**src/rtl/seq_detect_pkg.sv**
```systemverilog
// Shared types and default sizes for the serial pattern detector.
// Build option: SEQ_DETECT_OVERLAP_EN selects overlapping detection (see seq_detect_ctrl).
package seq_detect_pkg;

   typedef enum logic [1:0] {
      S_IDLE = 2'd0,
      S_ARM  = 2'd1,
      S_RUN  = 2'd2,
      S_DONE = 2'd3
   } state_t;

   localparam int DEF_PAT_W = 4;
   localparam int DEF_CNT_W = 8;

endpackage

```
**src/rtl/seq_shift_cmp.sv**
```systemverilog
// Serial shift window plus masked compare of the window that includes the current bit.
// The match output is combinational and reflects the window {shift_q[PAT_W-2:0], din}.
module seq_shift_cmp
   import seq_detect_pkg::*;
#(
   parameter int PAT_W = DEF_PAT_W
) (
   input  logic             clk,
   input  logic             rst_n,
   input  logic             clr,
   input  logic             shift_en,
   input  logic             din,
   input  logic [PAT_W-1:0] pattern,
   input  logic [PAT_W-1:0] mask,
   output logic [PAT_W-1:0] shift_q,
   output logic             match
);

   logic [PAT_W-1:0] shift_reg;
   logic [PAT_W-1:0] window;
   logic [PAT_W-1:0] diff;

   assign window = {shift_reg[PAT_W-2:0], din};

   // Only bits selected by the mask can disqualify a match.
   generate
      for (genvar gi = 0; gi < PAT_W; gi++) begin : g_cmp
         assign diff[gi] = mask[gi] & (window[gi] ^ pattern[gi]);
      end
   endgenerate

   assign match   = (diff == '0);
   assign shift_q = shift_reg;

   always_ff @(posedge clk) begin
      if (!rst_n) begin
         shift_reg <= '0;
      end else if (clr) begin
         shift_reg <= '0;
      end else if (shift_en) begin
         shift_reg <= window;
      end
   end

endmodule

```
**src/rtl/seq_detect_ctrl.sv**
```systemverilog
// Serial pattern detector: config handshake, ARM/RUN FSM and saturating match counter.
// Build option: define SEQ_DETECT_OVERLAP_EN to keep detecting in RUN after a match.
module seq_detect_ctrl
   import seq_detect_pkg::*;
#(
   parameter int PAT_W = DEF_PAT_W,
   parameter int CNT_W = DEF_CNT_W
) (
   input  logic             clk,
   input  logic             rst_n,
   input  logic             din,
   input  logic             cfg_valid,
   output logic             cfg_ready,
   input  logic [PAT_W-1:0] cfg_pattern,
   input  logic [PAT_W-1:0] cfg_mask,
   input  logic [CNT_W-1:0] cfg_target,
   input  logic             start,
   input  logic             stop,
   output logic             busy,
   output logic             match_pulse,
   output logic             done,
   output logic [CNT_W-1:0] match_cnt,
   output logic [PAT_W-1:0] shift_q
);

`ifdef SEQ_DETECT_OVERLAP_EN
   localparam bit OVERLAP_EN = 1'b1;
`else
   localparam bit OVERLAP_EN = 1'b0;
`endif

   localparam int FILL_W = (PAT_W > 2) ? $clog2(PAT_W - 1) : 1;
   localparam logic [FILL_W-1:0] FILL_LAST = FILL_W'(PAT_W - 2);

   state_t           state_reg;
   logic [PAT_W-1:0] pattern_reg;
   logic [PAT_W-1:0] mask_reg;
   logic [CNT_W-1:0] target_reg;
   logic [FILL_W-1:0] fill_reg;
   logic [CNT_W-1:0] match_cnt_reg;
   logic             busy_reg;
   logic             done_reg;
   logic             match_pulse_reg;

   logic             idle_or_done;
   logic             cfg_fire;
   logic             start_acc;
   logic             cmp_match;
   logic             run_match;
   logic [CNT_W-1:0] cnt_next;
   logic             final_match;
   logic             shift_clr;
   logic             shift_en;

   assign idle_or_done = (state_reg == S_IDLE) || (state_reg == S_DONE);
   assign cfg_fire     = cfg_valid && idle_or_done;
   assign start_acc    = start && idle_or_done;

   // stop wins over a match completing in the same cycle
   assign run_match   = (state_reg == S_RUN) && cmp_match && !stop;
   assign cnt_next    = (match_cnt_reg == '1) ? match_cnt_reg : match_cnt_reg + CNT_W'(1);
   assign final_match = run_match && (target_reg != '0) && (cnt_next == target_reg);

   assign shift_en  = (state_reg == S_ARM) || (state_reg == S_RUN);
   assign shift_clr = start_acc || (run_match && !final_match && !OVERLAP_EN);

   seq_shift_cmp #(
      .PAT_W (PAT_W)
   ) u_shift_cmp (
      .clk      (clk),
      .rst_n    (rst_n),
      .clr      (shift_clr),
      .shift_en (shift_en),
      .din      (din),
      .pattern  (pattern_reg),
      .mask     (mask_reg),
      .shift_q  (shift_q),
      .match    (cmp_match)
   );

   always_ff @(posedge clk) begin
      if (!rst_n) begin
         state_reg       <= S_IDLE;
         pattern_reg     <= '0;
         mask_reg        <= '0;
         target_reg      <= '0;
         fill_reg        <= '0;
         match_cnt_reg   <= '0;
         busy_reg        <= 1'b0;
         done_reg        <= 1'b0;
         match_pulse_reg <= 1'b0;
      end else begin
         match_pulse_reg <= 1'b0;

         if (cfg_fire) begin
            pattern_reg <= cfg_pattern;
            mask_reg    <= cfg_mask;
            target_reg  <= cfg_target;
         end

         case (state_reg)
            S_IDLE, S_DONE: begin
               if (start) begin
                  state_reg     <= S_ARM;
                  busy_reg      <= 1'b1;
                  done_reg      <= 1'b0;
                  match_cnt_reg <= '0;
                  fill_reg      <= '0;
               end
            end
            S_ARM: begin
               if (stop) begin
                  state_reg <= S_IDLE;
                  busy_reg  <= 1'b0;
               end else if (fill_reg == FILL_LAST) begin
                  state_reg <= S_RUN;
               end else begin
                  fill_reg <= fill_reg + FILL_W'(1);
               end
            end
            S_RUN: begin
               if (stop) begin
                  state_reg <= S_IDLE;
                  busy_reg  <= 1'b0;
               end else if (run_match) begin
                  match_pulse_reg <= 1'b1;
                  match_cnt_reg   <= cnt_next;
                  if (final_match) begin
                     state_reg <= S_DONE;
                     busy_reg  <= 1'b0;
                     done_reg  <= 1'b1;
                  end else if (!OVERLAP_EN) begin
                     state_reg <= S_ARM;
                     fill_reg  <= '0;
                  end
               end
            end
            default: begin
               state_reg <= S_IDLE;
               busy_reg  <= 1'b0;
            end
         endcase
      end
   end

   assign cfg_ready   = idle_or_done;
   assign busy        = busy_reg;
   assign done        = done_reg;
   assign match_pulse = match_pulse_reg;
   assign match_cnt   = match_cnt_reg;

endmodule

```
**config.mk**
```make
export PLATFORM = ihp-sg13g2
export DESIGN_NAME = seq_detect_ctrl
export DESIGN_NICKNAME = d
export VERILOG_FILES = /design/src/rtl/seq_detect_pkg.sv /design/src/rtl/seq_shift_cmp.sv /design/src/rtl/seq_detect_ctrl.sv
export SDC_FILE = /design/constraint.sdc
export NUM_CORES = 1
export LEC_CHECK = 0
export BUFFER_PORTS_ARGS = -buffer_cell sg13g2_buf_2
export CAP_MARGIN = 20
export CORE_ASPECT_RATIO = 1.4
export CORE_MARGIN = 20
export CORE_UTILIZATION = 61
export DETAILED_ROUTE_END_ITERATION = 7
export PLACE_DENSITY_LB_ADDON = 0.1
export SYNTH_ARGS = -nofsm -noshare
export SYNTH_HDL_FRONTEND = slang
export SYNTH_HIERARCHICAL = 1
export SYNTH_SLANG_ARGS = --single-unit
```
**constraint.sdc**
```tcl
create_clock -name clk -period 2.8 [get_ports clk]
set_input_delay 0.28 -clock clk [delete_from_list [all_inputs] [get_ports clk]]
set_output_delay 0.28 -clock clk [all_outputs]
set_load 0.03 [all_outputs]
```
**ihp-sg13g2_excerpts/config.mk**
```make
# Excerpt of ihp-sg13g2/config.mk
# The design's config.mk overrides what is set with ?=.
export DONT_USE_CELLS += \
sg13g2_lgcp_1 \
sg13g2_sighold \
sg13g2_slgcp_1 \
sg13g2_dfrbp_2
export IO_PLACER_V ?= Metal2
export IO_PLACER_H ?= Metal3
export MIN_ROUTING_LAYER    ?= Metal2
export MAX_ROUTING_LAYER    ?= Metal5
```
**ihp-sg13g2_excerpts/tech.lef**
```lef
# Excerpt of ihp-sg13g2/lef/sg13g2_tech.lef
LAYER Metal1
  TYPE ROUTING ;
  DIRECTION HORIZONTAL ;
  PITCH 0.42 ;
  WIDTH 0.16 ;
END Metal1
LAYER Metal2
  TYPE ROUTING ;
  DIRECTION VERTICAL ;
  PITCH 0.48 ;
  WIDTH 0.20 ;
END Metal2
LAYER Metal3
  TYPE ROUTING ;
  DIRECTION HORIZONTAL ;
  PITCH 0.42 ;
  WIDTH 0.20 ;
END Metal3
LAYER Metal4
  TYPE ROUTING ;
  DIRECTION VERTICAL ;
  PITCH 0.48 ;
  WIDTH 0.20 ;
END Metal4
LAYER Metal5
  TYPE ROUTING ;
  DIRECTION HORIZONTAL ;
  PITCH 0.42 ;
  WIDTH 0.20 ;
END Metal5
# Excerpt of ihp-sg13g2/lef/sg13g2_stdcell.lef
SITE CoreSite
  CLASS CORE ;
  SIZE 0.48 BY 3.78 ;
END CoreSite
```
**ihp-sg13g2_excerpts/setRC.tcl**
```tcl
# Excerpt of ihp-sg13g2/setRC.tcl
# Resistance in kohm and capacitance in pF, per um of wire. Final timing uses extracted values instead.
set_layer_rc -layer Metal2 -resistance 2.53519E-03 -capacitance 1.69121E-04
set_layer_rc -layer Metal3 -resistance 1.54329E-03 -capacitance 1.82832E-04
set_layer_rc -layer Metal4 -resistance 6.31424E-04 -capacitance 1.66454E-04
set_layer_rc -layer Metal5 -resistance 6.84051E-04 -capacitance 8.57431E-05
set_wire_rc -signal -resistance 2.07259E-03 -capacitance 1.73072E-04
set_wire_rc -clock -resistance 2.48603E-03 -capacitance 1.44812E-04
```
**ihp-sg13g2_excerpts/cells.lib**
```liberty
/* An excerpt, not the whole library; the values are those that the flow read. Cells: for some kinds
   of gate, the type with the most instances after synthesis (run 1). Some cells of the worst setup
   path after synthesis (run 1) are included. Some of that path's arcs have their delay table, with
   only the index points near the path's slews and loads. Of an arc's conditions, only those that
   set its delay on the path are kept. Further tables are examples, with their first few index
   points only. Other cells, attributes and tables are omitted. */
/* ihp-sg13g2/lib/sg13g2_stdcell_typ_1p20V_25C.lib */
library (sg13g2_stdcell_typ_1p20V_25C) {
  delay_model : table_lookup;
  capacitive_load_unit (1,pf);
  leakage_power_unit : "1pW";
  time_unit : "1ns";
  voltage_unit : "1V";
  input_threshold_pct_fall : 50;
  input_threshold_pct_rise : 50;
  nom_temperature : 25;
  nom_voltage : 1.2;
  output_threshold_pct_fall : 50;
  output_threshold_pct_rise : 50;
  slew_lower_threshold_pct_fall : 20;
  slew_lower_threshold_pct_rise : 20;
  slew_upper_threshold_pct_fall : 80;
  slew_upper_threshold_pct_rise : 80;
  operating_conditions (sg13g2_stdcell_typ_1p20V_25C) {
    process : 1;
    temperature : 25;
    voltage : 1.2;
  }
  power_lut_template (POWER_7x7ds1) {
    variable_1 : input_transition_time;
    variable_2 : total_output_net_capacitance;
  }
  lu_table_template (TIMING_DELAY_7x7ds1) {
    variable_1 : input_net_transition;
    variable_2 : total_output_net_capacitance;
  }
  power_lut_template (passive_POWER_7x1ds1) {
    variable_1 : input_transition_time;
  }
  cell (sg13g2_a21oi_1) {
    area : 9.072;
    cell_leakage_power : 114.477;
    pin (Y) {
      direction : "output";
      function : "!((A1*A2)+B1)";
      max_capacitance : 0.3;
      timing () {
        related_pin : "B1";
        timing_sense : negative_unate;
        timing_type : combinational;
        when : "(A1 * !A2)";
        cell_rise (TIMING_DELAY_7x7ds1) {
          index_1 ("0.0186, 0.0966");
          index_2 ("0.001, 0.0234, 0.039");
          values ( \
            "0.0442518, 0.177882, 0.26846", \
            "0.0714742, 0.213119, 0.303945" \
          );
        }
      }
      internal_power () {
        related_pin : "B1";
        rise_power (POWER_7x7ds1) {
          index_1 ("0.0186, 0.0966");
          index_2 ("0.001, 0.0234, 0.039");
          values ( \
            "0.00220478, 0.00264468, 0.0026041", \
            "0.00214634, 0.00240001, 0.00244723" \
          );
        }
      }
    }
    pin (A1) {
      direction : "input";
      capacitance : 0.00301392;
    }
    pin (A2) {
      direction : "input";
      capacitance : 0.00304949;
    }
    pin (B1) {
      direction : "input";
      capacitance : 0.00287829;
    }
  }
  cell (sg13g2_a221oi_1) {
    area : 14.5152;
    pin (Y) {
      direction : "output";
      function : "!((A1*A2)+(B1*B2)+C1)";
      max_capacitance : 0.3;
      timing () {
        related_pin : "B2";
        timing_sense : negative_unate;
        timing_type : combinational;
        when : "(A1 * !A2 * B1 * !C1)";
        cell_rise (TIMING_DELAY_7x7ds1) {
          index_1 ("0.0186, 0.0966");
          index_2 ("0.001, 0.0234, 0.039");
          values ( \
            "0.107336, 0.3069, 0.444153", \
            "0.136267, 0.33759, 0.475176" \
          );
        }
      }
    }
    pin (A1) {
      direction : "input";
      capacitance : 0.00296655;
    }
    pin (A2) {
      direction : "input";
      capacitance : 0.00300247;
    }
    pin (B1) {
      direction : "input";
      capacitance : 0.00292453;
    }
    pin (B2) {
      direction : "input";
      capacitance : 0.00302059;
    }
    pin (C1) {
      direction : "input";
      capacitance : 0.0028559;
    }
  }
  cell (sg13g2_and4_1) {
    area : 14.5152;
    pin (X) {
      direction : "output";
      function : "(A*B*C*D)";
      max_capacitance : 0.3;
      timing () {
        related_pin : "A";
        timing_sense : positive_unate;
        timing_type : combinational;
        cell_rise (TIMING_DELAY_7x7ds1) {
          index_1 ("0.0186, 0.0966");
          index_2 ("0.001, 0.0234, 0.039");
          values ( \
            "0.113783, 0.19665, 0.242218", \
            "0.14386, 0.227413, 0.2729" \
          );
        }
      }
    }
    pin (A) {
      direction : "input";
      capacitance : 0.00236977;
    }
    pin (B) {
      direction : "input";
      capacitance : 0.00249579;
    }
    pin (C) {
      direction : "input";
      capacitance : 0.00249119;
    }
    pin (D) {
      direction : "input";
      capacitance : 0.00249915;
    }
  }
  cell (sg13g2_buf_16) {
    area : 45.36;
    pin (X) {
      direction : "output";
      function : "A";
      max_capacitance : 4.8;
      timing () {
        related_pin : "A";
        timing_sense : positive_unate;
        timing_type : combinational;
        cell_rise (TIMING_DELAY_7x7ds1) {
          index_1 ("0.174, 0.3294");
          index_2 ("0.001, 0.3744, 0.624");
          values ( \
            "0.118026, 0.195208, 0.238981", \
            "0.153532, 0.234971, 0.278392" \
          );
        }
      }
    }
    pin (A) {
      direction : "input";
      capacitance : 0.0170499;
    }
  }
  cell (sg13g2_dfrbpq_1) {
    area : 48.9888;
    cell_leakage_power : 510.516;
    pin (Q) {
      direction : "output";
      function : "IQ";
      max_capacitance : 0.3;
      timing () {
        related_pin : "CLK";
        timing_sense : non_unate;
        timing_type : rising_edge;
        cell_rise (TIMING_DELAY_7x7ds1) {
          index_1 ("0.0186, 0.0966");
          index_2 ("0.039, 0.0648");
          values ( \
            "0.264872, 0.336742", \
            "0.303134, 0.374646" \
          );
        }
      }
    }
    pin (CLK) {
      direction : "input";
      capacitance : 0.00276968;
      internal_power () {
        rise_power (passive_POWER_7x1ds1) {
          index_1 ("0.0186, 0.0966");
          values ( \
            "0.0110468, 0.0106605" \
          );
        }
      }
    }
    pin (D) {
      direction : "input";
      capacitance : 0.00141962;
    }
    pin (RESET_B) {
      direction : "input";
      capacitance : 0.00508666;
    }
    ff (IQ,IQN) {
      clear : "RESET_B'";
      clocked_on : "CLK";
      next_state : "D";
    }
  }
  cell (sg13g2_nand2_1) {
    area : 7.2576;
    cell_leakage_power : 81.2456;
    pin (Y) {
      direction : "output";
      function : "!(A*B)";
      max_capacitance : 0.3;
    }
    pin (A) {
      direction : "input";
      capacitance : 0.00288593;
    }
    pin (B) {
      direction : "input";
      capacitance : 0.00297812;
    }
  }
  cell (sg13g2_nand4_1) {
    area : 10.8864;
    pin (Y) {
      direction : "output";
      function : "!(A*B*C*D)";
      max_capacitance : 0.3;
      timing () {
        related_pin : "C";
        timing_sense : negative_unate;
        timing_type : combinational;
        cell_fall (TIMING_DELAY_7x7ds1) {
          index_1 ("0.0186, 0.0966");
          index_2 ("0.001, 0.0234");
          values ( \
            "0.0791897, 0.257114", \
            "0.10484, 0.287102" \
          );
        }
      }
    }
    pin (A) {
      direction : "input";
      capacitance : 0.00287103;
    }
    pin (B) {
      direction : "input";
      capacitance : 0.00301034;
    }
    pin (C) {
      direction : "input";
      capacitance : 0.00302907;
    }
    pin (D) {
      direction : "input";
      capacitance : 0.00299934;
    }
  }
  cell (sg13g2_o21ai_1) {
    area : 9.072;
    cell_leakage_power : 126.64;
    pin (Y) {
      direction : "output";
      function : "!((A1+A2)*B1)";
      max_capacitance : 0.3;
      timing () {
        related_pin : "A2";
        timing_sense : negative_unate;
        timing_type : combinational;
        cell_fall (TIMING_DELAY_7x7ds1) {
          index_1 ("0.0186, 0.0966, 0.174");
          index_2 ("0.001, 0.0234, 0.039");
          values ( \
            "0.0393224, 0.133673, 0.19786", \
            "0.0625656, 0.168741, 0.233757", \
            "0.0752713, 0.197652, 0.26575" \
          );
        }
      }
    }
    pin (A1) {
      direction : "input";
      capacitance : 0.00337155;
    }
    pin (A2) {
      direction : "input";
      capacitance : 0.0033406;
    }
    pin (B1) {
      direction : "input";
      capacitance : 0.00320963;
    }
  }
}
```
Use of the excerpt's cells after synthesis (run 1)

Cells by type:

| cell                          | count | area (µm²) |
|---|---|---|
| dfrbpq_1                      | 35    | 1714.6 |
| nand2_1                       | 35    | 254.0 |
| a21oi_1                       | 34    | 308.4 |
| o21ai_1                       | 23    | 208.7 |
| nand4_1                       | 5     | 54.4 |
| a221oi_1                      | 2     | 29.0 |
| and4_1                        | 2     | 29.0 |
| buf_16                        | 1     | 45.4 |
| types not in the excerpt (21) | 122   | 1219.0 |
| all cells                     | 259   | 3862.6 |

Slew, load and delay along the worst setup path after synthesis (run 1)

OpenSTA, ideal clock, no wires.

Kind: register -> register
Launch clock arrival: 0.0000 ns

Arc by arc:

| cell     | arc      | edges        | slew at the input (ns) | load capacitance (pF) | arc delay (ns) | arrival at the output (ns) |
|---|---|---|---|---|---|---|
| dfrbpq_1 | CLK -> Q | rise -> rise | 0.0000                 | 0.0473                | 0.2790         | 0.2790 |
| buf_16   | A -> X   | rise -> rise | 0.1990                 | 0.0318                | 0.1302         | 0.4092 |
| and4_1   | A -> X   | rise -> rise | 0.0305                 | 0.0087                | 0.1469         | 0.5561 |
| buf_8    | A -> X   | rise -> rise | 0.0621                 | 0.0235                | 0.0858         | 0.6419 |
| nand4_1  | C -> Y   | rise -> fall | 0.0272                 | 0.0036                | 0.1023         | 0.7442 |
| buf_4    | A -> X   | fall -> fall | 0.1026                 | 0.0233                | 0.1175         | 0.8617 |
| a21o_1   | A1 -> X  | fall -> fall | 0.0352                 | 0.0030                | 0.1040         | 0.9656 |
| a221oi_1 | B2 -> Y  | fall -> rise | 0.0277                 | 0.0025                | 0.1244         | 1.0900 |
| and4_1   | B -> X   | rise -> rise | 0.1019                 | 0.0087                | 0.1874         | 1.2774 |
| buf_8    | A -> X   | rise -> rise | 0.0612                 | 0.0207                | 0.0843         | 1.3618 |
| o21ai_1  | A2 -> Y  | rise -> fall | 0.0258                 | 0.0022                | 0.0466         | 1.4084 |
| nand2b_1 | A_N -> Y | fall -> fall | 0.0452                 | 0.0112                | 0.1176         | 1.5260 |
| a21oi_1  | B1 -> Y  | fall -> rise | 0.0783                 | 0.0014                | 0.0676         | 1.5936 |

Data arrival time: 1.5936 ns
Data required time: 2.6748 ns
Path slack: 1.0811 ns

==> flow_metrics.env, run 1 <==
export IMPL_timing_fmax_mhz=491
export IMPL_timing_slew_headroom_pct=83.1
export IMPL_drv_fanout=0
export IMPL_ys_top_cells_by_area="dfrbpq_1, a21oi_1, nand2_1, o21ai_1, nand3_1"
export IMPL_cp_depth=8
export IMPL_critPathLaunch="match_cnt[3]"
export IMPL_setup_violations_final=0
export IMPL_finalWorstSetupSlack_ps=762
export IMPL_p_sw_share_pct=20.1
export IMPL_place_congestion=0.523
export IMPL_fin_nets=362
export IMPL_clock_skew_ps=7.48
export IMPL_p_int_uw=898
export IMPL_synth_top_cell_area_share_pct=44.4
export IMPL_ys_seq_area_share_pct=44.4
export IMPL_seq_power_share_pct=64.8
export IMPL_place_area_um2=4310
export IMPL_start_util_pct=63.8
export IMPL_synthDistinctLibCells=29
export IMPL_cp_required_ps=2890
export IMPL_rows=24
export IMPL_syn_avg_cell_area_um2=14.9
export IMPL_multi_input_area_um2=1830
export IMPL_ff_latch_area_um2=1710
export IMPL_p_per_area_nw_per_um2=251
export IMPL_hold_viol=0
export IMPL_crit_buf_inv=0
export IMPL_crit_reg2reg_launch="match_cnt[3]"
export IMPL_vdd_drop_max_v=0.00180
export IMPL_hold_buffers=0
export IMPL_fin_crit_ps=2040
export IMPL_reg2regPathDepth=8
export IMPL_synth_area_um2=3860
export IMPL_cp_slowest_cell="nand4_1"
export IMPL_clk_pin_slew_ps=40
export IMPL_path_cells="and4_1, nand4_1, a21o_1, a221oi_1, and4_1, o21ai_1, nand2b_1, a21oi_1"
export IMPL_cpMostUsedCell="and4_1"
export IMPL_hp_class="in2reg"
export IMPL_antenna_cells=0
export IMPL_drt_initial_drc_count=119
export IMPL_die_w_um=107
export IMPL_grt_first_pass_wirelength_um=11100
export IMPL_cpPeakStageDelay_ps=410
export IMPL_tightest_slew_ps=424
export IMPL_wirelength_um=6940
export IMPL_ys_ff_latch=35
export IMPL_crit_family="simple AND/OR/NAND/NOR gates"
export IMPL_grtUsageTotal_pct=7.20
export IMPL_cp_max_fo=8
export IMPL_clockBufferDepth=2
export IMPL_synthToLayoutAreaGrowth_pct=15.7
export IMPL_drtPass1Iterations=4
export IMPL_fin_crit_sh_pct=72.8
export IMPL_worst_ep_arrival_time_ps=2130
export IMPL_cts_root_buf="buf_4"
export IMPL_cp_start_kind="flip-flop"
export IMPL_endpoint_kind="flip-flop"
export IMPL_p_comb_share_pct=13.8
export IMPL_critPathCapture="u_shift_cmp/shift_q[2]"
export IMPL_yosysWarnings=4
export IMPL_status="finished, final reports clean"
export IMPL_rsz0062_at_grt="no"
export IMPL_grt_pass1_vias=1877
export IMPL_antenna_left=0
export IMPL_mostFrequentLayoutCell="buf_2"
export IMPL_p_switching_uw=226
export IMPL_vias=1943
export IMPL_core_um2=6050
export IMPL_grt_ovfl_total=0
export IMPL_setup_tns_final_ps=0
export IMPL_cts_buffers=9
export IMPL_final_area_um2=4470
export IMPL_p_leak_uw=0.114
export IMPL_maxCapViolations=0
export IMPL_syn_instance_count=259
export IMPL_critical_path_class="reg2reg"
export IMPL_die_height_um=134
export IMPL_cts_resized=0
export IMPL_wl_per_cell_um=20.2
export IMPL_synth_top_cell_by_area="dfrbpq_1"
export IMPL_htreeDepth=3
export IMPL_r2r_setup_slack_ps=760
export IMPL_r2r_end="u_shift_cmp/shift_q[2]"
export IMPL_cts_setup_buffers=0
export IMPL_post_dp_hpwl_um=5470
export IMPL_via_per_inst=5.66
export IMPL_io_buffers=37
export IMPL_nWellTaps=0
export IMPL_ios=38
export IMPL_clk_latency_ps=220
export IMPL_cts_tree="done"
export IMPL_p_clk_share_pct=21.4
export IMPL_fillers=313
export IMPL_final_max_slew_violation_count=0
export IMPL_antenna_found_initial=0
export IMPL_mostFrequentLayoutCells="buf_2, nand2_1, dfrbpq_1, tiehi, a21oi_1"
export IMPL_dieArea_um2=14400
export IMPL_drive_above_1_share_pct=14.0
export IMPL_drc=0
export IMPL_dp_slack_ps=820
export IMPL_grt_max_degree=9
export IMPL_ys_flop_type="dfrbpq_1"
export IMPL_clock_sinks=35
==> power by group through the flow <==
stage | logic, uW | registers [uW] | clock network [uW]
detailed placement | 153 | 737 | 0
finish | 155 | 728 | 240
global placement | 150 | 736 | 0
floorplan | 110 | 736 | 0
global route | 172 | 730 | 266
CTS | 153 | 728 | 249
==> worst min-delay path, stage by stage <==
cell and delay [ps]:
buf_2 60, nand3_1 30, a21oi_1 50
==> area by class of cell <==
cell class              count  share of cell area (%)
repair buffers             53                    10.1
clock buffers               9                    2.92
clock inverters             5                   0.609
multi-input cells         195                    41.0
tie cells                  35                    5.68
flip-flops and latches     35                    38.4
inverters                  11                    1.34
==> stage by stage <==
step                power [uW]  cells  util (%)  hold slack, ps
CTS                       1130    343      73.8             221
floorplan                  846    292         -             277
detailed placement         889    329      71.2             295
finish                    1120    343      73.8             234
global route              1170    343      73.8             218
global placement           886    329      71.2             290
==> cell usage after synthesis (7+ instances only) <==
| cell type | count |
|---|---|
| a21oi_1 | 34 |
| buf_1 | 9 |
| a22oi_1 | 8 |
| nor2_1 | 16 |
| dfrbpq_1 | 35 |
| o21ai_1 | 23 |
| and2_1 | 7 |
| nand2b_1 | 13 |
| xor2_1 | 7 |
| inv_1 | 11 |
| nand2_1 | 35 |
| nand3_1 | 17 |
==> cells by family (layout without fill, tap and decap cells) <==
kind of cell / Yosys count / count (layout) / share of synthesized area [%]
AOI/OAI and AO/OA: 71 / 71 / 17.7
xor gates and xnor gates: 11 / 11 / 4.13
buffers and inverters: 27 / 78 / 7.84
DFF: 35 / 35 / 44.4
muxes: 1 / 1 / 0.470
other: 2 / 35 / 0.376
and+or+nand+nor: 112 / 112 / 25.1
==> per-layer routing <==
layer / GRT usage (%) / wire (um) / share of wire [%]
Metal5: 0 / 0 / 0
Metal4: 0.337 / 342 / 4.9
Metal3: 10.5 / 2750 / 40
Metal2: 19.0 / 3850 / 55
==> how the worst min path moves through the flow <==
stage / slack, ps / end / cells past startpoint / from
CTS: 220 / mask_reg[0] / 3 / cfg_mask[0]
global route: 220 / target_reg[2] / 3 / cfg_target[2]
floorplan: 280 / mask_reg[0] / 2 / mask_reg[0]
detailed placement: 290 / mask_reg[1] / 2 / mask_reg[1]
finish: 230 / mask_reg[2] / 3 / cfg_mask[2]
global placement: 290 / mask_reg[2] / 2 / mask_reg[2]
(Power assumes the default switching activity.)
==> run 2: changes to the inputs <==
--- a/config.mk
+++ b/config.mk
@@ -9,7 +9,7 @@
 export CAP_MARGIN = 20
 export CORE_ASPECT_RATIO = 1.4
 export CORE_MARGIN = 20
-export CORE_UTILIZATION = 61
+export CORE_UTILIZATION = 51
 export DETAILED_ROUTE_END_ITERATION = 7
 export PLACE_DENSITY_LB_ADDON = 0.1
 export SYNTH_ARGS = -nofsm -noshare
==> constraint.sdc (replaced) <==
create_clock -name clk -period 1.85 [get_ports clk]
set_input_delay 0.185 -clock clk [delete_from_list [all_inputs] [get_ports clk]]
set_output_delay 0.185 -clock clk [all_outputs]
set_load 0.03 [all_outputs]
==> run 2 against run 1 <==
Core utilization shrank 11 points. Total power grew 52%. Worst hold slack lost 100 ps. Non-clock buffer count grew 6. Count of clock-buffer cells in the layout is the same. First-iteration DRC count shrank 10%. Fmax grew 20%. Clock power grew 53%. Critical path type unchanged.
==> flow_metrics.env, run 2 (synthesized netlist as in run 1, its figures left out) <==
export IMPL_status="finished, final reports clean"
export IMPL_p_leak_uw=0.181
export IMPL_cp_start_kind="flip-flop"
export IMPL_drive_above_1_share_pct=13.8
export IMPL_maxCapViolations=0
export IMPL_fin_nets=368
export IMPL_drtPass1Iterations=4
export IMPL_cts_root_buf="buf_4"
export IMPL_antenna_left=0
export IMPL_fin_cells=349
export IMPL_rows=26
export IMPL_drc=0
export IMPL_finalWorstSetupSlack_ps=147
export IMPL_hold_viol=0
export IMPL_final_max_slew_violation_count=0
export IMPL_antenna_cells=0
export IMPL_clock_sinks=35
export IMPL_post_dp_hpwl_um=5710
export IMPL_clk_pin_slew_ps=40
export IMPL_start_util_pct=53.9
export IMPL_fin_crit_sh_pct=92.1
export IMPL_vias=1942
export IMPL_core_um2=7170
export IMPL_drt_initial_drc_count=107
export IMPL_hp_class="in2reg"
export IMPL_cts_buffers=9
export IMPL_place_congestion=0.511
export IMPL_crit_family="simple AND/OR/NAND/NOR gates"
export IMPL_p_total_uw=1700
export IMPL_ios=38
export IMPL_die_height_um=143
export IMPL_mostFrequentLayoutCells="buf_2, nand2_1, dfrbpq_1, tiehi, a21oi_1"
export IMPL_grt_first_pass_wirelength_um=11700
export IMPL_mostFrequentLayoutCell="buf_2"
export IMPL_nWellTaps=0
export IMPL_clk_latency_ps=230
export IMPL_grt_ovfl_total=0
export IMPL_cp_max_fo=7
export IMPL_die_w_um=114
export IMPL_antenna_found_initial=0
export IMPL_cts_setup_buffers=0
export IMPL_worst_ep_arrival_time_ps=1800
export IMPL_place_area_um2=4330
export IMPL_timing_fmax_mhz=587
export IMPL_timing_slew_headroom_pct=84.1
export IMPL_cpPeakStageDelay_ps=270
export IMPL_grtUsageTotal_pct=6.69
export IMPL_via_per_inst=5.56
export IMPL_cts_resized=0
export IMPL_htreeDepth=3
export IMPL_clockBufferDepth=2
export IMPL_fin_crit_ps=1700
export IMPL_crit_buf_inv=1
export IMPL_drv_fanout=0
export IMPL_setup_violations_final=0
export IMPL_fin_util_pct=62.9
export IMPL_grt_pass1_vias=1906
export IMPL_placed_cells=332
export IMPL_vdd_drop_max_v=0.00428
export IMPL_dieArea_um2=16200
export IMPL_io_buffers=37
export IMPL_tightest_slew_ps=399
export IMPL_p_per_area_nw_per_um2=378
export IMPL_critical_path_class="reg2reg"
export IMPL_wirelength_um=7250
export IMPL_clock_skew_ps=5.48
export IMPL_path_cells="and4_1, nand4_1, buf_1, or2_2, o21ai_1, and4_1, o21ai_1, nand2b_1, a21oi_1"
export IMPL_grt_max_degree=9
export IMPL_endpoint_kind="flip-flop"
export IMPL_hold_buffers=0
export IMPL_fillers=400
export IMPL_synthToLayoutAreaGrowth_pct=16.8
export IMPL_cp_required_ps=1940
export IMPL_final_area_um2=4510
export IMPL_wl_per_cell_um=20.8
export IMPL_dp_slack_ps=107
export IMPL_cp_slowest_cell="and4_1"
export IMPL_cts_tree="done"
-- run 2: worst reg2reg max path: cells and delay by family, from the launching register on --
kind,cells,stage delay (ps)
AO/OA/AOI/OAI,3,210
buffers and inverters,1,130
flip-flops,1,260
AND/OR/NAND/NOR,5,980
-- run 2: path summary, 6_finish.rpt --
check                start                endpoint  slack [ps]  depth (start not counted)
max reg2reg   match_cnt[1]  u_shift_cmp/shift_q[1]         150                          9
max           match_cnt[1]  u_shift_cmp/shift_q[1]         150                          9
min reg2reg    mask_reg[0]             mask_reg[0]         300                          2
min          cfg_target[3]           target_reg[3]         130                          3
-- run 2: cell type report --
type	count	area (um^2)	share of cell area, %
multi-input cells	195	1830	40.6
repair buffers	59	495	11.0
tie cells	35	254	5.63
clock inverters	5	27.2	0.603
clock buffers	9	131	2.90
flip-flops and latches	35	1710	38.0
inverters	11	59.9	1.33
-- run 2: per-layer routing --
| metal | track usage [%] | up-vias | wire, um |
|---|---|---|---|
| Metal4 | 0 | 0 | 267 |
| Metal5 | 0 | - | 0 |
| Metal1 | - | 1060 | - |
| Metal2 | 18.7 | 839 | 4190 |
| Metal3 | 9.25 | 43 | 2800 |
-- run 2: metrics by stage --
stage | TNS [ps] | hold WS [ps]
3_5_place_dp | 0 | 296
4_1_cts | 0 | 120
6_report | 0 | 132
5_1_grt | -2.01 | 112
2_1_floorplan | 0 | 270
3_3_place_gp | 0 | 289
-- run 2: power by group --
group	switching, uW	internal (uW)
Combinational	140	94.6
Sequential	24.7	1080
Clock	181	186
Total	346	1360
